The PDK used here is ASAP7 with modified .lib files: the timing, capacitance and power values were changed, while the .lef, .gds and wire RC files are unchanged. All results below are for the modified .lib, and differ from what the original PDK gives.

==> src/rtl/syn_fifo_ext_pkg.sv <==
// Shared constants and width helpers for the syn_fifo_ext FIFO.
package syn_fifo_ext_pkg;

   localparam int DEF_WIDTH = 8;
   localparam int DEF_DEPTH = 16;

   function automatic int cnt_w(input int depth);
      return $clog2(depth + 1);
   endfunction

   // A depth-2 FIFO still needs one pointer bit, hence the floor of 1.
   function automatic int ptr_w(input int depth);
      return (depth <= 2) ? 1 : $clog2(depth);
   endfunction

endpackage

==> src/rtl/syn_fifo_ext_if.sv <==
// Producer/consumer bundle for syn_fifo_ext; master drives requests, slave is the FIFO.
interface syn_fifo_ext_if
   import syn_fifo_ext_pkg::*;
#(
   parameter int WIDTH = DEF_WIDTH,
   parameter int DEPTH = DEF_DEPTH
);
   logic                      wr_en;
   logic [WIDTH-1:0]          wdata;
   logic                      rd_en;
   logic [WIDTH-1:0]          rdata;
   logic                      rd_valid;
   logic                      full;
   logic                      empty;
   logic                      almost_full;
   logic                      almost_empty;
   logic                      overflow;
   logic                      underflow;
   logic [cnt_w(DEPTH)-1:0]   count;

   modport master (
      output wr_en, wdata, rd_en,
      input  rdata, rd_valid, full, empty, almost_full, almost_empty,
             overflow, underflow, count
   );

   modport slave (
      input  wr_en, wdata, rd_en,
      output rdata, rd_valid, full, empty, almost_full, almost_empty,
             overflow, underflow, count
   );
endinterface

==> src/rtl/syn_fifo_ext_mem.sv <==
// Storage array for syn_fifo_ext: synchronous write port, combinational read port.
module syn_fifo_mem
   import syn_fifo_ext_pkg::*;
#(
   parameter int WIDTH = DEF_WIDTH,
   parameter int DEPTH = DEF_DEPTH,
   parameter int PW    = ptr_w(DEF_DEPTH)
) (
   input  logic             clk,
   input  logic             we,
   input  logic [PW-1:0]    waddr,
   input  logic [WIDTH-1:0] wdata,
   input  logic [PW-1:0]    raddr,
   output logic [WIDTH-1:0] rdata
);
   logic [WIDTH-1:0] mem_q [DEPTH];

   // No reset: contents survive rst, only the pointers are cleared.
   always_ff @(posedge clk) begin
      if (we) mem_q[waddr] <= wdata;
   end

   assign rdata = mem_q[raddr];
endmodule

==> src/rtl/syn_fifo_ext.sv <==
// Synchronous FIFO with occupancy count, threshold flags and error pulses.
// Define SYN_FIFO_FWFT_EN for first-word-fall-through reads; default is registered read.
module syn_fifo_ext
   import syn_fifo_ext_pkg::*;
#(
   parameter int WIDTH     = DEF_WIDTH,
   parameter int DEPTH     = DEF_DEPTH,
   parameter int AF_THRESH = DEPTH - 2,
   parameter int AE_THRESH = 2
) (
   input  logic           clk,
   input  logic           rst,
   syn_fifo_ext_if.slave  bus
);
   localparam int CW = cnt_w(DEPTH);
   localparam int PW = ptr_w(DEPTH);
   localparam logic [CW-1:0] DEPTH_C = CW'(DEPTH);
   localparam logic [CW-1:0] AF_C    = CW'(AF_THRESH);
   localparam logic [CW-1:0] AE_C    = CW'(AE_THRESH);
   localparam logic [PW-1:0] LAST_P  = PW'(DEPTH - 1);

   logic [PW-1:0]    wr_ptr_q, wr_ptr_d, rd_ptr_q, rd_ptr_d;
   logic [CW-1:0]    count_q, count_d;
   logic             full_q, full_d, empty_q, empty_d;
   logic             af_q, af_d, ae_q, ae_d;
   logic             ovf_q, ovf_d, udf_q, udf_d;
   logic             wr_acc, rd_acc;
   logic [WIDTH-1:0] mem_rdata;

   syn_fifo_mem #(.WIDTH(WIDTH), .DEPTH(DEPTH), .PW(PW)) u_mem (
      .clk   (clk),
      .we    (wr_acc),
      .waddr (wr_ptr_q),
      .wdata (bus.wdata),
      .raddr (rd_ptr_q),
      .rdata (mem_rdata)
   );

   // A pop frees the slot the same edge, so a write into a full FIFO is legal alongside it.
   always_comb begin
      rd_acc   = bus.rd_en && !empty_q;
      wr_acc   = bus.wr_en && (!full_q || rd_acc);
      wr_ptr_d = wr_acc ? ((wr_ptr_q == LAST_P) ? '0 : wr_ptr_q + 1'b1) : wr_ptr_q;
      rd_ptr_d = rd_acc ? ((rd_ptr_q == LAST_P) ? '0 : rd_ptr_q + 1'b1) : rd_ptr_q;
      count_d  = count_q + CW'(wr_acc) - CW'(rd_acc);
      full_d   = (count_d == DEPTH_C);
      empty_d  = (count_d == '0);
      af_d     = (count_d >= AF_C);
      ae_d     = (count_d <= AE_C);
      ovf_d    = bus.wr_en && !wr_acc;
      udf_d    = bus.rd_en && !rd_acc;
   end

   always_ff @(posedge clk) begin
      if (rst) begin
         wr_ptr_q <= '0;
         rd_ptr_q <= '0;
         count_q  <= '0;
         full_q   <= 1'b0;
         empty_q  <= 1'b1;
         af_q     <= 1'b0;
         ae_q     <= 1'b1;
         ovf_q    <= 1'b0;
         udf_q    <= 1'b0;
      end else begin
         wr_ptr_q <= wr_ptr_d;
         rd_ptr_q <= rd_ptr_d;
         count_q  <= count_d;
         full_q   <= full_d;
         empty_q  <= empty_d;
         af_q     <= af_d;
         ae_q     <= ae_d;
         ovf_q    <= ovf_d;
         udf_q    <= udf_d;
      end
   end

`ifdef SYN_FIFO_FWFT_EN
   assign bus.rdata    = mem_rdata;
   assign bus.rd_valid = !empty_q;
`else
   logic [WIDTH-1:0] rdata_q, rdata_d;
   logic             rd_valid_q, rd_valid_d;

   // rdata holds the last popped word; only rd_valid drops back.
   always_comb begin
      rdata_d    = rd_acc ? mem_rdata : rdata_q;
      rd_valid_d = rd_acc;
   end

   always_ff @(posedge clk) begin
      if (rst) begin
         rdata_q    <= '0;
         rd_valid_q <= 1'b0;
      end else begin
         rdata_q    <= rdata_d;
         rd_valid_q <= rd_valid_d;
      end
   end

   assign bus.rdata    = rdata_q;
   assign bus.rd_valid = rd_valid_q;
`endif

   assign bus.count        = count_q;
   assign bus.full         = full_q;
   assign bus.empty        = empty_q;
   assign bus.almost_full  = af_q;
   assign bus.almost_empty = ae_q;
   assign bus.overflow     = ovf_q;
   assign bus.underflow    = udf_q;
endmodule

==> src/flat_wrapper.sv <==
// flat-port wrapper written by rule: the top's interface ports become plain ports
module syn_fifo_ext_flat import syn_fifo_ext_pkg::*;
#(
   parameter int WIDTH     = DEF_WIDTH,
   parameter int DEPTH     = DEF_DEPTH,
   parameter int AF_THRESH = DEPTH - 2,
   parameter int AE_THRESH = 2
)
  (clk, rst, bus_wr_en, bus_wdata, bus_rd_en, bus_rdata, bus_rd_valid, bus_full, bus_empty, bus_almost_full, bus_almost_empty, bus_overflow, bus_underflow, bus_count);
  syn_fifo_ext_if #(.WIDTH(WIDTH), .DEPTH(DEPTH)) bus_i ();
  input  logic clk;
  input  logic rst;
  input wire logic [$bits(bus_i.wr_en)-1:0] bus_wr_en;
  input wire logic [$bits(bus_i.wdata)-1:0] bus_wdata;
  input wire logic [$bits(bus_i.rd_en)-1:0] bus_rd_en;
  output wire logic [$bits(bus_i.rdata)-1:0] bus_rdata;
  output wire logic [$bits(bus_i.rd_valid)-1:0] bus_rd_valid;
  output wire logic [$bits(bus_i.full)-1:0] bus_full;
  output wire logic [$bits(bus_i.empty)-1:0] bus_empty;
  output wire logic [$bits(bus_i.almost_full)-1:0] bus_almost_full;
  output wire logic [$bits(bus_i.almost_empty)-1:0] bus_almost_empty;
  output wire logic [$bits(bus_i.overflow)-1:0] bus_overflow;
  output wire logic [$bits(bus_i.underflow)-1:0] bus_underflow;
  output wire logic [$bits(bus_i.count)-1:0] bus_count;
  assign bus_i.wr_en = bus_wr_en;
  assign bus_i.wdata = bus_wdata;
  assign bus_i.rd_en = bus_rd_en;
  assign bus_rdata = bus_i.rdata;
  assign bus_rd_valid = bus_i.rd_valid;
  assign bus_full = bus_i.full;
  assign bus_empty = bus_i.empty;
  assign bus_almost_full = bus_i.almost_full;
  assign bus_almost_empty = bus_i.almost_empty;
  assign bus_overflow = bus_i.overflow;
  assign bus_underflow = bus_i.underflow;
  assign bus_count = bus_i.count;
  syn_fifo_ext #(.WIDTH(WIDTH), .DEPTH(DEPTH), .AF_THRESH(AF_THRESH), .AE_THRESH(AE_THRESH)) u_core (.clk(clk), .rst(rst), .bus(bus_i));
endmodule
==> config.mk <==
export PLATFORM = asap7
export DESIGN_NAME = syn_fifo_ext_flat
export DESIGN_NICKNAME = d
export VERILOG_FILES = /design/src/rtl/syn_fifo_ext_pkg.sv /design/src/rtl/syn_fifo_ext_if.sv /design/src/rtl/syn_fifo_ext_mem.sv /design/src/rtl/syn_fifo_ext.sv /design/src/flat_wrapper.sv
export SDC_FILE = /design/constraint.sdc
export NUM_CORES = 1
export LEC_CHECK = 0
export ABC_AREA = 1
export BUFFER_PORTS_ARGS = -buffer_cell BUFx2_ASAP7_75t_R
export CORE_MARGIN = 1
export CORE_UTILIZATION = 40
export CORNER = TC
export CTS_BUF_LIST = BUFx2_ASAP7_75t_R
export DETAILED_ROUTE_END_ITERATION = 10
export GPL_ROUTABILITY_DRIVEN = 1
export GPL_TIMING_DRIVEN = 0
export PLACE_DENSITY = 0.56
export SYNTH_ARGS = -nofsm -noshare
export SYNTH_HDL_FRONTEND = slang
export SYNTH_SLANG_ARGS = --single-unit
export TC_NLDM_LIB_FILES = /design/modified/asap7sc7p5t_AO_RVT_TT_nldm_211120.lib /design/modified/asap7sc7p5t_INVBUF_RVT_TT_nldm_220122.lib /design/modified/asap7sc7p5t_OA_RVT_TT_nldm_211120.lib /design/modified/asap7sc7p5t_SIMPLE_RVT_TT_nldm_211120.lib /design/modified/asap7sc7p5t_SEQ_RVT_TT_nldm_220123.lib
==> constraint.sdc <==
# times in ps, capacitances in fF
create_clock -name clk -period 650 [get_ports clk]
set_clock_uncertainty 15 [all_clocks]
set_input_delay 97.5 -clock clk [delete_from_list [all_inputs] [get_ports clk]]
set_output_delay 97.5 -clock clk [all_outputs]
set_load 1 [all_outputs]
==> asap7_excerpts/config.mk <==
# Excerpt of asap7/config.mk
# The design's config.mk overrides what is set with ?=.
export DONT_USE_CELLS          = *x1p*_ASAP7* *xp*_ASAP7*
export DONT_USE_CELLS          += SDF* ICG*
export IO_PLACER_H             ?= M4
export IO_PLACER_V             ?= M5
export MIN_ROUTING_LAYER       ?= M2
export MIN_CLK_ROUTING_LAYER   ?= M4
export MAX_ROUTING_LAYER       ?= M7
==> asap7_excerpts/tech.lef <==
# Excerpt of asap7/lef/asap7_tech_1x_201209.lef
LAYER M1
  TYPE ROUTING ;
  DIRECTION VERTICAL ;
  PITCH 0.036 ;
  WIDTH 0.018 ;
END M1
LAYER M2
  TYPE ROUTING ;
  DIRECTION HORIZONTAL ;
  WIDTH 0.018 ;
  PITCH 0.045 0.036 ;
END M2
LAYER M3
  TYPE ROUTING ;
  DIRECTION VERTICAL ;
  PITCH 0.036 ;
  WIDTH 0.018 ;
END M3
LAYER M4
  TYPE ROUTING ;
  DIRECTION HORIZONTAL ;
  PITCH 0.048 ;
  WIDTH 0.024 ;
END M4
LAYER M5
  TYPE ROUTING ;
  DIRECTION VERTICAL ;
  PITCH 0.048 ;
  WIDTH 0.024 ;
END M5
LAYER M6
  TYPE ROUTING ;
  DIRECTION HORIZONTAL ;
  PITCH 0.064 ;
  WIDTH 0.032 ;
END M6
LAYER M7
  TYPE ROUTING ;
  DIRECTION VERTICAL ;
  PITCH 0.064 ;
  WIDTH 0.032 ;
  TYPE ROUTING ;
  DIRECTION VERTICAL ;
END M7
# Excerpt of asap7/lef/asap7sc7p5t_28_R_1x_220121a.lef
SITE asap7sc7p5t
  CLASS CORE ;
  SIZE 0.054 BY 0.270 ;
END asap7sc7p5t
==> asap7_excerpts/setRC.tcl <==
# Excerpt of asap7/setRC.tcl
# kohm/um and fF/um, for estimates until the routed wires are extracted.
set_layer_rc -layer M2 -resistance 4.62311E-02 -capacitance 1.84542E-01
set_layer_rc -layer M3 -resistance 3.63251E-02 -capacitance 1.53955E-01
set_layer_rc -layer M4 -resistance 2.03083E-02 -capacitance 1.89434E-01
set_layer_rc -layer M5 -resistance 1.93005E-02 -capacitance 1.71593E-01
set_layer_rc -layer M6 -resistance 1.18619E-02 -capacitance 1.76146E-01
set_layer_rc -layer M7 -resistance 1.25311E-02 -capacitance 1.47030E-01
set_wire_rc -signal -resistance 3.23151E-02 -capacitance 1.73323E-01
set_wire_rc -clock -resistance 5.13971E-02 -capacitance 1.44549E-01
==> asap7_excerpts/modified/cells.lib <==
/* Modified .lib (not the original ASAP7 values) */
/* Excerpt of the modified library that the flow read. It holds, for a selection of cell families,
   the type with the most total area after synthesis of run 1. Some cells of the worst setup path
   after layout of run 1 are included. Delay tables are given for some arcs of that path, cut to the
   rows and columns near its slews and loads. Where several tables fit an arc's edges, the slowest
   sets its delay; tables that set no delay on this path are left out. The other tables are samples,
   cut to their first index points. All files have the units and conditions of the first. Everything
   else is left out. */
/* /design/modified/asap7sc7p5t_AO_RVT_TT_nldm_211120.lib (modified) */
library (asap7sc7p5t_AO_RVT_TT_nldm_211120) {
  delay_model : table_lookup;
  capacitive_load_unit (1,ff);
  leakage_power_unit : "1pW";
  time_unit : "1ps";
  voltage_unit : "1V";
  nom_voltage : 0.7;
  lu_table_template (delay_template_7x7_x1) {
    variable_1 : input_net_transition;
    variable_2 : total_output_net_capacitance;
  }
  cell (AO21x1_ASAP7_75t_R) {
    area : 0.08748;
    leakage_power () {
      value : 77.6531;
    }
    pin (Y) {
      direction : output;
      function : "(A1 * A2) + (B)";
      timing () {
        related_pin : "A1";
        timing_sense : positive_unate;
        timing_type : combinational;
        cell_rise (delay_template_7x7_x1) {
          index_1 ("5, 10");
          index_2 ("0.72, 1.44");
          values ( \
            "14.1359, 16.9105", \
            "15.0752, 17.8484" \
          );
        }
      }
    }
    pin (A1) {
      direction : input;
      capacitance : 0.517103;
      rise_capacitance : 0.517103;
      fall_capacitance : 0.509155;
    }
    pin (A2) {
      direction : input;
      capacitance : 0.530119;
      rise_capacitance : 0.530119;
      fall_capacitance : 0.529737;
    }
    pin (B) {
      direction : input;
      capacitance : 0.530785;
      rise_capacitance : 0.524994;
      fall_capacitance : 0.530785;
    }
  }
}
/* /design/modified/asap7sc7p5t_INVBUF_RVT_TT_nldm_220122.lib (modified) */
library (asap7sc7p5t_INVBUF_RVT_TT_nldm_211120) {
  lu_table_template (delay_template_7x7_x1) {
    variable_1 : input_net_transition;
    variable_2 : total_output_net_capacitance;
  }
  cell (BUFx2_ASAP7_75t_R) {
    area : 0.0729;
    leakage_power () {
      value : 65.4845;
    }
    pin (Y) {
      direction : output;
      function : "A";
      timing () {
        related_pin : "A";
        timing_sense : positive_unate;
        timing_type : combinational;
        cell_rise (delay_template_7x7_x1) {
          index_1 ("5, 10, 20");
          index_2 ("1.44, 2.88");
          values ( \
            "11.6546, 13.9364", \
            "12.878, 15.1118", \
            "15.1012, 17.3502" \
          );
        }
      }
    }
    pin (A) {
      direction : input;
      capacitance : 0.448794;
      rise_capacitance : 0.448794;
      fall_capacitance : 0.448753;
    }
  }
  cell (INVx1_ASAP7_75t_R) {
    area : 0.04374;
    leakage_power () {
      value : 30.6953;
    }
    pin (Y) {
      direction : output;
      function : "!A";
      timing () {
        related_pin : "A";
        timing_sense : negative_unate;
        timing_type : combinational;
        cell_fall (delay_template_7x7_x1) {
          index_1 ("5, 10, 20, 40");
          index_2 ("0.72, 1.44, 2.88");
          values ( \
            "6.06523, 8.48018, 13.2089", \
            "7.79015, 10.2612, 14.9852", \
            "10.2072, 13.508, 18.5857", \
            "13.4017, 18.0008, 24.829" \
          );
        }
      }
    }
    pin (A) {
      direction : input;
      capacitance : 0.526939;
      rise_capacitance : 0.526939;
      fall_capacitance : 0.5267;
    }
  }
}
/* /design/modified/asap7sc7p5t_OA_RVT_TT_nldm_211120.lib (modified) */
library (asap7sc7p5t_OA_RVT_TT_nldm_211120) {
  lu_table_template (delay_template_7x7_x1) {
    variable_1 : input_net_transition;
    variable_2 : total_output_net_capacitance;
  }
  power_lut_template (power_template_7x7_x1) {
    variable_1 : input_transition_time;
    variable_2 : total_output_net_capacitance;
  }
  cell (OA21x2_ASAP7_75t_R) {
    area : 0.10206;
    leakage_power () {
      value : 133.367;
    }
    pin (Y) {
      direction : output;
      function : "(A1 * B) + (A2 * B)";
      internal_power () {
        related_pin : "B";
        when : "(!A1 * A2)";
        rise_power (power_template_7x7_x1) {
          index_1 ("5, 10, 20");
          index_2 ("1.44, 2.88, 5.76");
          values ( \
            "0.207675, 0.21771, 0.227893", \
            "0.203247, 0.212981, 0.223423", \
            "0.198244, 0.20275, 0.214091" \
          );
        }
      }
    }
    pin (A1) {
      direction : input;
      capacitance : 0.432654;
      rise_capacitance : 0.426773;
      fall_capacitance : 0.432654;
    }
    pin (A2) {
      direction : input;
      capacitance : 0.456215;
      rise_capacitance : 0.455461;
      fall_capacitance : 0.456215;
    }
    pin (B) {
      direction : input;
      capacitance : 0.44667;
      rise_capacitance : 0.44667;
      fall_capacitance : 0.440787;
    }
  }
  cell (OAI21x1_ASAP7_75t_R) {
    area : 0.11664;
    pin (Y) {
      direction : output;
      function : "(!A1 * !A2) + (!B)";
      timing () {
        related_pin : "B";
        timing_sense : negative_unate;
        timing_type : combinational;
        when : "(!A1 * A2)";
        cell_fall (delay_template_7x7_x1) {
          index_1 ("20, 40, 80");
          index_2 ("1.44, 2.88");
          values ( \
            "11.4048, 14.7235", \
            "14.7771, 19.0475", \
            "19.2586, 25.0666" \
          );
        }
      }
    }
    pin (A1) {
      direction : input;
      capacitance : 0.867672;
      rise_capacitance : 0.867672;
      fall_capacitance : 0.855699;
    }
    pin (A2) {
      direction : input;
      capacitance : 0.742948;
      rise_capacitance : 0.742948;
      fall_capacitance : 0.742889;
    }
    pin (B) {
      direction : input;
      capacitance : 0.975538;
      rise_capacitance : 0.973869;
      fall_capacitance : 0.975538;
    }
  }
}
/* /design/modified/asap7sc7p5t_SIMPLE_RVT_TT_nldm_211120.lib (modified) */
library (asap7sc7p5t_SIMPLE_RVT_TT_nldm_211120) {
  lu_table_template (delay_template_7x7_x1) {
    variable_1 : input_net_transition;
    variable_2 : total_output_net_capacitance;
  }
  power_lut_template (power_template_7x7_x1) {
    variable_1 : input_transition_time;
    variable_2 : total_output_net_capacitance;
  }
  cell (AND2x2_ASAP7_75t_R) {
    area : 0.08748;
    pin (Y) {
      direction : output;
      function : "(A * B)";
      timing () {
        related_pin : "B";
        timing_sense : positive_unate;
        timing_type : combinational;
        cell_rise (delay_template_7x7_x1) {
          index_1 ("5, 10");
          index_2 ("1.44, 2.88");
          values ( \
            "17.2548, 20.4697", \
            "18.7274, 21.9362" \
          );
        }
      }
    }
    pin (A) {
      direction : input;
      capacitance : 0.454326;
      rise_capacitance : 0.454326;
      fall_capacitance : 0.441897;
    }
    pin (B) {
      direction : input;
      capacitance : 0.494743;
      rise_capacitance : 0.494463;
      fall_capacitance : 0.494743;
    }
  }
  cell (AND3x1_ASAP7_75t_R) {
    area : 0.08748;
    leakage_power () {
      value : 83.6308;
    }
    pin (Y) {
      direction : output;
      function : "(A * B * C)";
    }
    pin (A) {
      direction : input;
      capacitance : 0.55437;
      rise_capacitance : 0.553756;
      fall_capacitance : 0.55437;
    }
    pin (B) {
      direction : input;
      capacitance : 0.519834;
      rise_capacitance : 0.519834;
      fall_capacitance : 0.508635;
    }
    pin (C) {
      direction : input;
      capacitance : 0.519153;
      rise_capacitance : 0.519153;
      fall_capacitance : 0.50692;
    }
  }
  cell (FAx1_ASAP7_75t_R) {
    area : 0.20412;
    leakage_power () {
      value : 129.435;
    }
    pin (CON) {
      direction : output;
      function : "(!A * !B) + (!A * !CI) + (!B * !CI)";
      timing () {
        related_pin : "CI";
        timing_sense : negative_unate;
        timing_type : combinational;
        when : "(!A * B)";
        cell_rise (delay_template_7x7_x1) {
          index_1 ("5, 10, 20, 40");
          index_2 ("1.44, 2.88");
          values ( \
            "16.8076, 24.6881", \
            "17.8555, 25.7426", \
            "19.9981, 27.8744", \
            "24.5529, 32.4329" \
          );
        }
      }
    }
    pin (SN) {
      direction : output;
      function : "(A * B * !CI) + (A * !B * CI) + (!A * B * CI) + (!A * !B * !CI)";
    }
    pin (A) {
      direction : input;
      capacitance : 1.84523;
      rise_capacitance : 1.84152;
      fall_capacitance : 1.84523;
    }
    pin (B) {
      direction : input;
      capacitance : 2.01668;
      rise_capacitance : 2.01582;
      fall_capacitance : 2.01668;
    }
    pin (CI) {
      direction : input;
      capacitance : 1.5094;
      rise_capacitance : 1.50722;
      fall_capacitance : 1.5094;
    }
  }
  cell (NAND2x1_ASAP7_75t_R) {
    area : 0.08748;
    leakage_power () {
      value : 77.5502;
    }
    pin (Y) {
      direction : output;
      function : "(!A) + (!B)";
      timing () {
        related_pin : "A";
        timing_sense : negative_unate;
        timing_type : combinational;
        cell_rise (delay_template_7x7_x1) {
          index_1 ("5, 10");
          index_2 ("0.72, 1.44");
          values ( \
            "10.1696, 13.0745", \
            "11.8506, 14.8509" \
          );
        }
      }
    }
    pin (A) {
      direction : input;
      capacitance : 1.0694;
      rise_capacitance : 1.0694;
      fall_capacitance : 1.03029;
    }
    pin (B) {
      direction : input;
      capacitance : 1.06956;
      rise_capacitance : 1.06795;
      fall_capacitance : 1.06956;
    }
  }
  cell (NOR2x1_ASAP7_75t_R) {
    area : 0.08748;
    pin (Y) {
      direction : output;
      function : "(!A * !B)";
      timing () {
        related_pin : "B";
        timing_sense : negative_unate;
        timing_type : combinational;
        cell_rise (delay_template_7x7_x1) {
          index_1 ("5, 10");
          index_2 ("0.72, 1.44");
          values ( \
            "5.17856, 7.03263", \
            "6.11947, 8.01952" \
          );
        }
      }
    }
    pin (A) {
      direction : input;
      capacitance : 0.811102;
      rise_capacitance : 0.780632;
      fall_capacitance : 0.811102;
    }
    pin (B) {
      direction : input;
      capacitance : 0.823916;
      rise_capacitance : 0.823916;
      fall_capacitance : 0.821915;
    }
  }
  cell (NOR2x2_ASAP7_75t_R) {
    area : 0.1458;
    leakage_power () {
      value : 96.8343;
    }
    pin (Y) {
      direction : output;
      function : "(!A * !B)";
      internal_power () {
        related_pin : "B";
        rise_power (power_template_7x7_x1) {
          index_1 ("5, 10");
          index_2 ("1.44, 2.88");
          values ( \
            "0.579813, 0.587514", \
            "0.566002, 0.579604" \
          );
        }
      }
    }
    pin (A) {
      direction : input;
      capacitance : 1.56394;
      rise_capacitance : 1.50874;
      fall_capacitance : 1.56394;
    }
    pin (B) {
      direction : input;
      capacitance : 1.66117;
      rise_capacitance : 1.66117;
      fall_capacitance : 1.65525;
    }
  }
  cell (OR2x2_ASAP7_75t_R) {
    area : 0.08748;
    leakage_power () {
      value : 76.5949;
    }
    pin (Y) {
      direction : output;
      function : "(A) + (B)";
      timing () {
        related_pin : "A";
        timing_sense : positive_unate;
        timing_type : combinational;
        cell_rise (delay_template_7x7_x1) {
          index_1 ("5, 10");
          index_2 ("1.44, 2.88");
          values ( \
            "14.7652, 17.4575", \
            "16.173, 18.8781" \
          );
        }
      }
    }
    pin (A) {
      direction : input;
      capacitance : 0.410441;
      rise_capacitance : 0.401321;
      fall_capacitance : 0.410441;
    }
    pin (B) {
      direction : input;
      capacitance : 0.421819;
      rise_capacitance : 0.421819;
      fall_capacitance : 0.420843;
    }
  }
  cell (XOR2x2_ASAP7_75t_R) {
    area : 0.16038;
    leakage_power () {
      value : 157.935;
    }
    pin (Y) {
      direction : output;
      function : "(A * !B) + (!A * B)";
      timing () {
        related_pin : "A";
        timing_sense : positive_unate;
        timing_type : combinational;
        when : "!B";
        cell_rise (delay_template_7x7_x1) {
          index_1 ("5, 10");
          index_2 ("1.44, 2.88, 5.76");
          values ( \
            "15.4542, 18.0752, 22.5671", \
            "16.2635, 18.8827, 23.3745" \
          );
        }
      }
    }
    pin (A) {
      direction : input;
      capacitance : 0.727461;
      rise_capacitance : 0.662926;
      fall_capacitance : 0.727461;
    }
    pin (B) {
      direction : input;
      capacitance : 0.767904;
      rise_capacitance : 0.767904;
      fall_capacitance : 0.761826;
    }
  }
}
/* /design/modified/asap7sc7p5t_SEQ_RVT_TT_nldm_220123.lib (modified) */
library (asap7sc7p5t_SEQ_RVT_TT_nldm_220123) {
  lu_table_template (delay_template_7x7) {
    variable_1 : input_net_transition;
    variable_2 : total_output_net_capacitance;
  }
  power_lut_template (passive_power_template_7x1) {
    variable_1 : input_transition_time;
  }
  cell (DFFHQNx1_ASAP7_75t_R) {
    area : 0.2916;
    leakage_power () {
      value : 160.816;
    }
    pin (QN) {
      direction : output;
      function : "IQN";
      timing () {
        related_pin : "CLK";
        timing_sense : non_unate;
        timing_type : rising_edge;
        cell_rise (delay_template_7x7) {
          index_1 ("20, 40");
          index_2 ("1.44, 2.88, 5.76");
          values ( \
            "51.0745, 58.2179, 70.1941", \
            "55.9372, 63.0858, 75.0581" \
          );
        }
      }
    }
    pin (CLK) {
      direction : input;
      capacitance : 0.375041;
      rise_capacitance : 0.374829;
      fall_capacitance : 0.375041;
      internal_power () {
        when : "(!D * !QN)";
        fall_power (passive_power_template_7x1) {
          index_1 ("5, 10");
          values ( \
            "0.550884, 0.547589" \
          );
        }
      }
    }
    pin (D) {
      direction : input;
      capacitance : 0.441469;
      rise_capacitance : 0.441469;
      fall_capacitance : 0.439008;
    }
    ff (IQN,IQNN) {
      clocked_on : "CLK";
      next_state : "!D";
    }
  }
}
Results with the modified .lib:
The excerpt's cells in the synthesized netlist of run 1.
Cells by type: DFFHQNx1 (number 156, area 45.490 sq um); NOR2x2 (number 114, area 16.621 sq um); OA21x2 (number 149, area 15.207 sq um); AND3x1 (number 132, area 11.547 sq um); NOR2x1 (number 87, area 7.611 sq um); OAI21x1 (number 48, area 5.599 sq um); AO21x1 (number 51, area 4.461 sq um); BUFx2 (number 50, area 3.645 sq um); INVx1 (number 54, area 2.362 sq um); AND2x2 (number 16, area 1.400 sq um); XOR2x2 (number 3, area 0.481 sq um); NAND2x1 (number 5, area 0.437 sq um); FAx1 (number 1, area 0.204 sq um); OR2x2 (number 1, area 0.087 sq um); other types (14) (number 98, area 13.239 sq um); all cells (number 965, area 128.391 sq um).

Worst setup path after layout of run 1, arc by arc. Loads are pin plus wire capacitance. Wire resistance can move a delay away from a plain table lookup.

Kind: register -> register. Clock arrival at the launching flip-flop: 53.6 ps.

Arcs: DFFHQNx1 (timing arc CLK -> QN, edges rise -> rise, input wire delay 0.0 ps, input transition 22.7 ps, fanout 2, output load 3.67 fF, arc delay 62.0 ps); INVx5 (timing arc A -> Y, edges rise -> fall, input wire delay 0.3 ps, input transition 40.3 ps, fanout 4, output load 4.10 fF, arc delay 13.5 ps); NOR2x2 (timing arc A -> Y, edges fall -> rise, input wire delay 0.2 ps, input transition 15.4 ps, fanout 10, output load 13.01 fF, arc delay 20.6 ps); NOR2x2 (timing arc B -> Y, edges rise -> fall, input wire delay 1.8 ps, input transition 41.7 ps, fanout 2, output load 2.40 fF, arc delay 11.6 ps); NOR2x2 (timing arc B -> Y, edges fall -> rise, input wire delay 0.2 ps, input transition 12.1 ps, fanout 8, output load 8.81 fF, arc delay 15.1 ps); OAI21x1 (timing arc B -> Y, edges rise -> fall, input wire delay 1.0 ps, input transition 28.8 ps, fanout 2, output load 2.51 fF, arc delay 15.6 ps); FAx1 (timing arc CI -> CON, edges fall -> rise, input wire delay 0.1 ps, input transition 18.7 ps, fanout 3, output load 1.97 fF, arc delay 22.6 ps); INVx1 (timing arc A -> Y, edges rise -> fall, input wire delay 0.1 ps, input transition 37.4 ps, fanout 1, output load 0.48 fF, arc delay 11.5 ps); OA21x2 (timing arc A2 -> Y, edges fall -> fall, input wire delay 0.0 ps, input transition 12.0 ps, fanout 1, output load 0.85 fF, arc delay 18.5 ps); NOR2x1 (timing arc B -> Y, edges fall -> rise, input wire delay 0.0 ps, input transition 7.3 ps, fanout 1, output load 1.05 fF, arc delay 6.4 ps); XOR2x2 (timing arc A -> Y, edges rise -> rise, input wire delay 0.1 ps, input transition 8.7 ps, fanout 2, output load 1.60 fF, arc delay 16.3 ps); AND2x2 (timing arc B -> Y, edges rise -> rise, input wire delay 0.1 ps, input transition 9.2 ps, fanout 3, output load 2.11 fF, arc delay 19.9 ps); INVx1 (timing arc A -> Y, edges rise -> fall, input wire delay 0.2 ps, input transition 13.2 ps, fanout 2, output load 1.94 fF, arc delay 12.9 ps); NOR2x1 (timing arc A -> Y, edges fall -> rise, input wire delay 0.1 ps, input transition 16.7 ps, fanout 1, output load 0.82 fF, arc delay 8.2 ps).

Arrival: 312.9 ps. Data required time: 678.1 ps. Path slack: 365.2 ps.

Results with the modified .lib:
==> flow_summary.ini, run 1 <==
[yosys]
synthesis.area_sq_um = 128
netlist_instances = 965
ys_ff_latch = 156
yosysWarnings = 1
synth.area.top_cells = DFFHQNx1 (35%), NOR2x2 (13%), OA21x2 (12%)
synth_top_area_share_pct = 35.4
synthTopCellsByCount = DFFHQNx1 (156), OA21x2 (149), AND3x1 (132), NOR2x2 (114), NOR2x1 (87)
ys_seq_area_share_pct = 35.4
synth_cell_types = 28
synth_fp_nets = 978
synthArstFlopShare_pct = 0
syn_area_per_cell_sq_um = 0.133
synth_top_area_cell = DFFHQNx1
yosysMostFrequentCell = DFFHQNx1
ys.flop_type = DFFHQNx1

[clocking]
cts_sinks = 156
cts_root_buf = BUFx2
cts_tree = built
ctsHoldBuffers = 0
clockBufferDepth = 2
cts_buffers = 17
cts_resized = 0
h-tree-depth = 4
path_clk_slew_ps = 27
clock_latency_ps = 56
cts_setup_buffers = 0

[die]
core_area_sq_um = 319
start_util_pct = 40.3
io_pins = 32
die_w_microns = 19.9
dieHeight_microns = 19.9
die-area_sq_um = 397
num_rows = 66

[critical_path]
cp-startpoint = u_core.bus.empty
worstPathRequired_ps = 678
rr_startpoint = u_core.bus.empty
slowest_stage = DFFHQNx1
end_kind = register
ff2ff_setup_slack_ps = 365
crit_path_max_fanout = 10
worstPathCellList = INVx5, NOR2x2, NOR2x2, NOR2x2, OAI21x1, FAx1, INVx1, OA21x2, NOR2x1, XOR2x2, AND2x2, INVx1, NOR2x1
cp-start-kind = register
ff2ff_path_depth = 13
critical-path-max-stage-delay_ps = 62
r2r-end = u_core.bus.full
worstSetupPathType = register to register
crit_arrival_ps = 313
crit_top_cell = NOR2x2

[cells_and_area]
multiInputGateArea_sq_um = 72.1
areaGrowthSynthToFinish_pct = 6.59
fillers = 1649
drive_gt1_share_pct = 42.8
post-route-util_pct = 43.0
layout.nets = 1028
antennaDiodeCount = 0
seq_area_sq_um = 45.5

[worst_hold_path]
hold_start = u_core.u_mem.mem_q[5][4]
hold_path.class = register to register
whs_endpoint = u_core.u_mem.mem_q[5][4]
worstHoldPathCells = 2

[outcome]
outcome = finished clean

[timing]
period_minus_slack_ps = 285
fin_crit_sh_pct = 43.8
rsz0062_at_grt = false
fmax_ghz = 3.51
report.final.slew_viol_count = 0
finalHoldViolCount = 0
relSlewSlack_pct = 69.0
worstMarginPinSlew_ps = 99.2
tns_ps = 0
setup_viol = 0

[pwr]
power_frac_clock_pct = 16.8
power_frac_seq_pct = 44.6
swShare_pct = 33.1
peakVddDrop_mv = 1.51
leakagePower_nw = 89.0
powerDensity_nw_per_um2 = 6050
p_int_w = 0.000554
p_sw_w = 0.000274
combPwrFrac_pct = 38.6
report.power.total_w = 0.000827

[detailed_routing]
wl_per_cell_microns = 2.81
wl_microns = 3260
antenna_left = 0
first_pass_iters = 4
vias = 8874
drc = 0
drt_iter0_markers = 170
via_per_inst = 7.65

[placed_design]
hpwl_microns = 2330
gp_congestion = 0.567
io_buffers = 31

[grt]
grt_max_degree = 17
overflow = 0
grt_pass1_vias = 7592
grt_pass1_wl_microns = 4680
grt_use_total_pct = 10.2

[job]
max_cap_viol_count = 0
-- area by class of cell --
class                      instances  share of cell area [%]
buffer                            79                    5.54
clock buffer                      20                    1.07
clock inverter                    12                   0.650
inverter                          65                    2.35
multi-input combinational        665                    52.7
sequential                       156                    33.2
tap                              132                    2.81
timing repair buffer              31                    1.65
-- metrics by stage --
stage,std cells,hold slack [ps],cell area [sq um],worst slack [ps]
after floorplan,965,34.4,128,352
final,1160,35.5,137,365
after CTS,1160,34.3,137,367
after global placement,1128,35.8,135,317
after global routing,1160,30.6,137,354
after detailed placement,1128,36.4,135,316
-- power by group through the flow --
stage	clock, W	sequential, W	combinational, W
after floorplan	0	0.000377	0.000268
after global placement	0	0.000381	0.000319
after detailed placement	0	0.000381	0.000320
after CTS	0.000140	0.000369	0.000321
after global routing	0.000148	0.000371	0.000334
final	0.000139	0.000369	0.000320
-- flip-flops by register name, summed over array words and instances, names as in the netlist --
signal / count
u_core.bus.count: 5
u_core.bus.underflow: 1
u_core.bus.rd_valid: 1
u_core.rd_ptr_q: 4
u_core.bus.full: 1
u_core.bus.rdata: 8
u_core.bus.overflow: 1
u_core.bus.almost_empty: 1
u_core.bus.empty: 1
u_core.bus.almost_full: 1
u_core.wr_ptr_q: 4
u_core.u_mem.mem_q: 128
-- worst max-delay path: cells and delay by family (launching register included) --
| kind | cells | cell delay, ps |
|---|---|---|
| AOI/OAI and AO/OA | 2 | 34 |
| xor gates and xnor gates | 1 | 16 |
| adders and majority gates | 1 | 23 |
| buffers and inverters | 3 | 38 |
| DFF | 1 | 62 |
| and+or+nand+nor | 6 | 82 |
-- metal layers --
layer  wire length (microns)  vias to the layer above  track usage, %
M6                         0                        0               0
M1                         -                     3305               -
M7                         0                        -               0
M4                       213                       33            2.20
M3                      1580                      396            19.9
M5                        34                        2            1.57
M2                      1430                     5138            25.7
-- layout by cell type (no fill, tap or decap), drive strengths merged --
cell    Yosys  routed
AND3      136     136
AOI21      24      24
BUF        79     130
NOR3       22      22
AOI211      3       3
NOR2      201     201
OA211       1       1
DFFHQN    156     156
FA          1       1
OA21      149     149
AOI221      2       2
AND2       16      16
OAI21      48      48
INV        65      77
AO21       51      51
XNOR2       1       1
NAND2       5       5
OR3         1       1
XOR2        3       3
OR2         1       1
-- worst max-delay path by stage --
stage / end / slack [ps] / depth (start not counted)
3_3_place_gp: u_core.bus.almost_full / 317 / 14
5_1_grt: u_core.bus.full / 354 / 13
4_1_cts: u_core.bus.full / 367 / 13
3_5_place_dp: u_core.bus.almost_full / 316 / 14
2_1_floorplan: u_core.bus.almost_full / 352 / 13
6_report: u_core.bus.full / 365 / 13
-- cells by family (layout without fill, tap and decap cells) --
| logic type | Yosys count | in the layout | synth area share, % |
|---|---|---|---|
| buffers and inverters | 144 | 207 | 8.41 |
| XOR/XNOR | 4 | 4 | 0.500 |
| flip-flops | 156 | 156 | 35.4 |
| adder cells (fa/ha/maj) | 1 | 1 | 0.159 |
| AND/OR/NAND/NOR | 382 | 382 | 32.8 |
| AO/OA/AOI/OAI | 278 | 278 | 22.7 |
No activity file was read; power rests on OpenSTA's default activity.
==> run 2: changes to the inputs <==
--- a/config.mk
+++ b/config.mk
@@ -14,7 +14,7 @@
 export DETAILED_ROUTE_END_ITERATION = 10
 export GPL_ROUTABILITY_DRIVEN = 1
 export GPL_TIMING_DRIVEN = 0
-export PLACE_DENSITY = 0.56
+export PLACE_DENSITY = 0.58
 export SYNTH_ARGS = -nofsm -noshare
 export SYNTH_HDL_FRONTEND = slang
 export SYNTH_SLANG_ARGS = --single-unit
==> constraint.sdc (replaced) <==
# times in ps, capacitances in fF
create_clock -name clk -period 240 [get_ports clk]
set_clock_uncertainty 15 [all_clocks]
set_input_delay 36 -clock clk [delete_from_list [all_inputs] [get_ports clk]]
set_output_delay 36 -clock clk [all_outputs]
set_load 1 [all_outputs]
Results with the modified .lib:
==> run 2 against run 1 <==
  * The flow now finishes with violations (negative setup slack)
  * Power grew to 2.8 times the previous value
  * Sequential share of layout area shrank 0.97 points
  * Register-to-register slack worse by 370 ps
  * Largest power group unchanged
  * Setup slack got worse by 370 ps
  * Non-clock buffer count is 42 higher
  * Maximum frequency increased by 15%
  * Via count is 0.57% lower
  * Count of clock-buffer cells in the layout fell by 3
  * Wire length fell by 2.3%
  * Critical path depth unchanged
  * Clock power rose to 2.7 times the previous value
  * First-iteration DRC count grew 4.7%
==> flow_summary.ini, run 2 (synthesis results as in run 1) <==
[cells_and_area]
areaGrowthSynthToFinish_pct = 9.79
largest_register_ffs = 128
antennaDiodeCount = 0
post-route-util_pct = 44.3
largest_register = u_core.u_mem.mem_q
layout.nets = 1070
drive_gt1_share_pct = 45.7
fin_cells = 1202
final_cell_mix = DFFHQNx1 (156), OA21x2 (149), AND3x1 (132)
final_common_cell = DFFHQNx1
design_area_sq_um = 141

[timing]
fin_crit_sh_pct = 103
fin_hold_ws_ps = 7.13
worstMarginPinSlew_ps = 77.5
period_minus_slack_ps = 248
rsz0062_at_grt = true
report.final.slew_viol_count = 0
fmax_ghz = 4.04
setup_viol = 4
layout_setup_ws_ps = -7.70
finalHoldViolCount = 0
relSlewSlack_pct = 75.8

[outcome]
outcome = complete, but fails checks
violations = negative setup slack

[clocking]
cts_root_buf = BUFx2
path_clk_slew_ps = 26
cts_tree = built
clockBufferDepth = 2
clock_latency_ps = 57
cts_buffers = 17
cts_sinks = 156
h-tree-depth = 4

[critical_path]
worstPathCellList = INVx5, NOR2x2, BUFx6f, NOR2x2, OAI21x1, FAx1, INVx1, OA21x2, NOR2x1, XOR2x2, AND2x4, INVx3, NOR2x1
end_kind = register
r2r-end = u_core.bus.full
rr_startpoint = u_core.bus.empty
worstPathRequired_ps = 269
crit_arrival_ps = 276
crit_path_max_fanout = 3
worstSetupPathType = register to register
cp-start-kind = register
slowest_stage = DFFHQNx1
path_buf_inv = 4
ff2ff_setup_slack_ps = -8
ff2ff_path_depth = 13
cp_top_family = flip-flops
critical-path-max-stage-delay_ps = 61

[placed_design]
gp_congestion = 0.583
hpwl_microns = 2270
placed_cells_incl_taps = 1128
io_buffers = 31
dpl_cell_area_sq_um = 135

[worst_hold_path]
whs_endpoint = u_core.bus.overflow
hold_path.class = primary input to register
hold_start = bus_wr_en
worstHoldPathCells = 5

[detailed_routing]
antenna_left = 0
vias = 8823
wl_microns = 3190
via_per_inst = 7.34
drt_iter0_markers = 178
drc = 0
wl_per_cell_microns = 2.65
first_pass_iters = 4

[die]
start_util_pct = 40.3
io_pins = 32
die_w_microns = 19.9
num_rows = 66
core_area_sq_um = 319
die-area_sq_um = 397
dieHeight_microns = 19.9

[job]
max_cap_viol_count = 0

[pwr]
swShare_pct = 32.9
power_frac_clock_pct = 16.6
leakagePower_nw = 92.6
p_int_w = 0.00154
p_sw_w = 0.000756
power_frac_seq_pct = 43.4
peakVddDrop_mv = 5.80
combPwrFrac_pct = 40.0
powerDensity_nw_per_um2 = 16300

[grt]
grt_use_total_pct = 9.97
grt_pass1_vias = 7791
overflow = 0
grt_max_degree = 17
grt_pass1_wl_microns = 4640
[run 2: cell type report]
cell class              count  area [sq um]
plain buffers              79          7.60
fillers                  1634           178
flip-flops and latches    156          45.5
inverters                  65          3.31
clock inverters            15          1.20
well taps                 132          3.85
multi-input cells         665          72.3
repair buffers             73          6.01
clock buffers              17          1.24
[run 2: worst reg2reg max path, stage by stage (launching register included)]
cell and delay [ps]:
DFFHQNx1 61, INVx5 12, NOR2x2 10, BUFx6f 12, NOR2x2 5, OAI21x1 15
FAx1 18, INVx1 12, OA21x2 16, NOR2x1 5, XOR2x2 23, AND2x4 18
INVx3 8, NOR2x1 6
[run 2: metal layers]
layer  vias up  GRT usage, %  routed length (microns)
M5           0          1.55                       33
M4          31          2.48                      228
M1        3389             -                        -
M2        4992          23.6                     1290
M7           -             0                        0
M3         411          20.6                     1630
M6           0             0                        0
[run 2: timing repair]
action                                 CTS  global route
hold buffers                             9             0
gates resized for setup                  3             6
endpoints found under the hold margin   12             0
setup buffers                           12            21
pin swaps                                7             3
setup endpoints to repair              120            92
[run 2: worst max-delay path by stage]
stage | start | end | slack (ps) | depth (start not counted)
6_report | u_core.bus.empty | u_core.bus.full | -8 | 13
5_1_grt | u_core.bus.empty | u_core.bus.almost_full | -15 | 13
4_1_cts | u_core.bus.empty | u_core.bus.full | -6 | 13
2_1_floorplan | u_core.bus.empty | u_core.bus.almost_full | -19 | 13
3_5_place_dp | u_core.bus.empty | u_core.bus.almost_full | -39 | 13
3_3_place_gp | u_core.bus.empty | u_core.bus.almost_full | -40 | 13
[run 2: power groups by stage]
stage,clock (W),sequential [W],combinational [W]
final,0.000381,0.00100,0.000920
after global routing,0.000407,0.00101,0.000959
after CTS,0.000385,0.00100,0.000901
after detailed placement,0,0.00103,0.000863
after global placement,0,0.00103,0.000861
after floorplan,0,0.00102,0.000730
[run 2: metrics by stage]
step                      setup TNS, ps  power (W)  setup WS [ps]
after floorplan                   -58.9    0.00175          -18.9
after global placement             -317    0.00189          -39.8
after detailed placement           -318    0.00190          -38.9
after CTS                         -16.7    0.00229          -5.89
after global routing              -51.0    0.00237          -14.8
final                             -22.5    0.00230          -7.70
==> run 3: changes to the inputs <==
--- a/config.mk
+++ b/config.mk
@@ -8,13 +8,13 @@
 export ABC_AREA = 1
 export BUFFER_PORTS_ARGS = -buffer_cell BUFx2_ASAP7_75t_R
 export CORE_MARGIN = 1
-export CORE_UTILIZATION = 40
+export CORE_UTILIZATION = 42
 export CORNER = TC
 export CTS_BUF_LIST = BUFx2_ASAP7_75t_R
 export DETAILED_ROUTE_END_ITERATION = 10
 export GPL_ROUTABILITY_DRIVEN = 1
 export GPL_TIMING_DRIVEN = 0
-export PLACE_DENSITY = 0.58
+export PLACE_DENSITY = 0.6
 export SYNTH_ARGS = -nofsm -noshare
 export SYNTH_HDL_FRONTEND = slang
 export SYNTH_SLANG_ARGS = --single-unit
Results with the modified .lib:
==> run 3 against run 2 <==
  * The flow still finishes with violations (negative setup slack)
  * Cell area fell by 1.2%
  * Largest power group unchanged
  * Highest routed layer unchanged
  * Power rose by 0.36%
  * Sequential cell count did not move
  * Setup slack improved by 2.2 ps
  * Via count rose by 0.69%
  * First-iteration DRC count fell by 37%
  * Count of clock-buffer cells in the layout rose by 3
  * Non-clock buffer count fell by 19
==> flow_summary.ini, run 3 (synthesis results as in run 1) <==
[critical_path]
worstSetupPathType = register to register
end_kind = register
cp-start-kind = register
critical-path-max-stage-delay_ps = 61
worstPathRequired_ps = 270
crit_path_max_fanout = 3
crit_arrival_ps = 276
worstPathCellList = INVx5, NOR2x2, BUFx6f, NOR2x2, OAI21x1, FAx1, INVx1, OA21x2, NOR2x1, XOR2x2, AND2x4, INVx3, NOR2x1
cp_top_family = flip-flops
ff2ff_path_depth = 13
cp.depth = 13
slowest_stage = DFFHQNx1
path_buf_inv = 4

[cells_and_area]
final_common_cell = DFFHQNx1
post-route-util_pct = 46.2
fin_cells = 1179
areaGrowthSynthToFinish_pct = 8.47
seq_area_sq_um = 45.5
design_area_sq_um = 139
multiInputGateArea_sq_um = 72.3
final_cell_mix = DFFHQNx1 (156), OA21x2 (149), AND3x1 (132)
largest_register_ffs = 128
layout.nets = 1051
antennaDiodeCount = 0
fillers = 1550
drive_gt1_share_pct = 44.9
largest_register = u_core.u_mem.mem_q

[detailed_routing]
drt_iter0_markers = 112
vias = 8884
antenna_left = 0
wl_microns = 3240
drc = 0
via_per_inst = 7.54
wl_per_cell_microns = 2.75
first_pass_iters = 4

[die]
start_util_pct = 42.6
die_w_microns = 19.5
io_pins = 32
core_area_sq_um = 301
num_rows = 64
die-area_sq_um = 380
dieHeight_microns = 19.5

[timing]
tns_ps = -8.53
fin_crit_sh_pct = 102
period_minus_slack_ps = 246
rsz0062_at_grt = true
layout_setup_ws_ps = -5.50
fmax_ghz = 4.07
worstMarginPinSlew_ps = 69.0
setup_viol = 2
relSlewSlack_pct = 78.4
finalHoldViolCount = 0
report.final.slew_viol_count = 0

[clocking]
path_clk_slew_ps = 29
cts_root_buf = BUFx2
clock_latency_ps = 55
clockBufferDepth = 2
cts_tree = built
cts_buffers = 17
h-tree-depth = 4
cts_sinks = 156

[grt]
grt_pass1_vias = 7705
grt_max_degree = 17
overflow = 0
grt_pass1_wl_microns = 4750
grt_use_total_pct = 10.4

[outcome]
violations = negative setup slack
outcome = complete, but fails checks

[worst_hold_path]
worstHoldPathCells = 5
hold_path.class = primary input to register

[pwr]
peakVddDrop_mv = 4.98
powerDensity_nw_per_um2 = 16600
report.power.total_w = 0.00231
leakagePower_nw = 91.1

[placed_design]
gp_congestion = 0.584
dpl_cell_area_sq_um = 134
hpwl_microns = 2270
io_buffers = 31
placed_cells_incl_taps = 1124

[job]
max_cap_viol_count = 0
## run 3: changes by cell type in the layout (fill, tap and decap cells not counted)
cell / previous run / this run
INVx2: 11 / 7
BUFx3: 34 / 18
INVx4: 8 / 9
INVx5: 7 / 8
BUFx6f: 26 / 25
INVx3: 3 / 4
INVx1: 51 / 49
BUFx2: 106 / 108
BUFx4f: 3 / 2
## run 3: timing repair
item	4_1_cts	5_1_grt
hold endpoints to repair	12	0
setup buffers	8	6
setup endpoints to repair	117	61
resized for setup	6	5
cloned	0	0
hold buffers	9	0
pin swaps	5	3
## run 3: tightest hold or removal path, stage by stage
cell    delay [ps]
BUFx2           10
BUFx2           12
BUFx2           12
AND3x1          12
BUFx2           11
## run 3: routing by layer
metal,wire [microns],GRT usage [%],vias to the layer above
M7,0,0,-
M6,0,0,0
M5,32,1.48,0
M4,247,2.55,34
M3,1530,20.0,417
M2,1430,26.5,5082
M1,-,-,3351
## run 3: stage by stage
step / worst slack (ps) / hold slack, ps
after CTS: -5.34 / 2.28
after detailed placement: -36.2 / 35.6
after global placement: -36.1 / 34.9
after floorplan: -18.9 / 22.6
final: -5.50 / 5.92
after global routing: -13.1 / 0.896
## run 3: area by class of cell
type                            instances  share of cell area (%)
Inverter                               65                    2.40
Buffer                                 79                    5.46
Sequential cell                       156                    32.7
Tap cell                              128                    2.68
Timing Repair Buffer                   54                    3.06
Clock buffer                           20                    1.05
Multi-Input combinational cell        665                    51.9
Clock inverter                         12                   0.796
## run 3: final timing paths
| kind | from | endpoint | slack, ps |
|---|---|---|---|
| worst max-delay path | u_core.bus.empty | u_core.bus.full | -6 |
| worst min-delay path | bus_wr_en | u_core.bus.overflow | 6 |
| worst max register to register | u_core.bus.empty | u_core.bus.full | -6 |
| worst min register to register | u_core.u_mem.mem_q[12][3] | u_core.u_mem.mem_q[12][3] | 35 |
## run 3: power breakdown
part / internal (W) / leakage (nW) / switching (W)
Combinational: 0.000477 / 65.9 / 0.000433
Clock: 0.000135 / 1.45 / 0.000265
Sequential: 0.000933 / 23.8 / 0.0000664
Total: 0.00154 / 91.1 / 0.000765
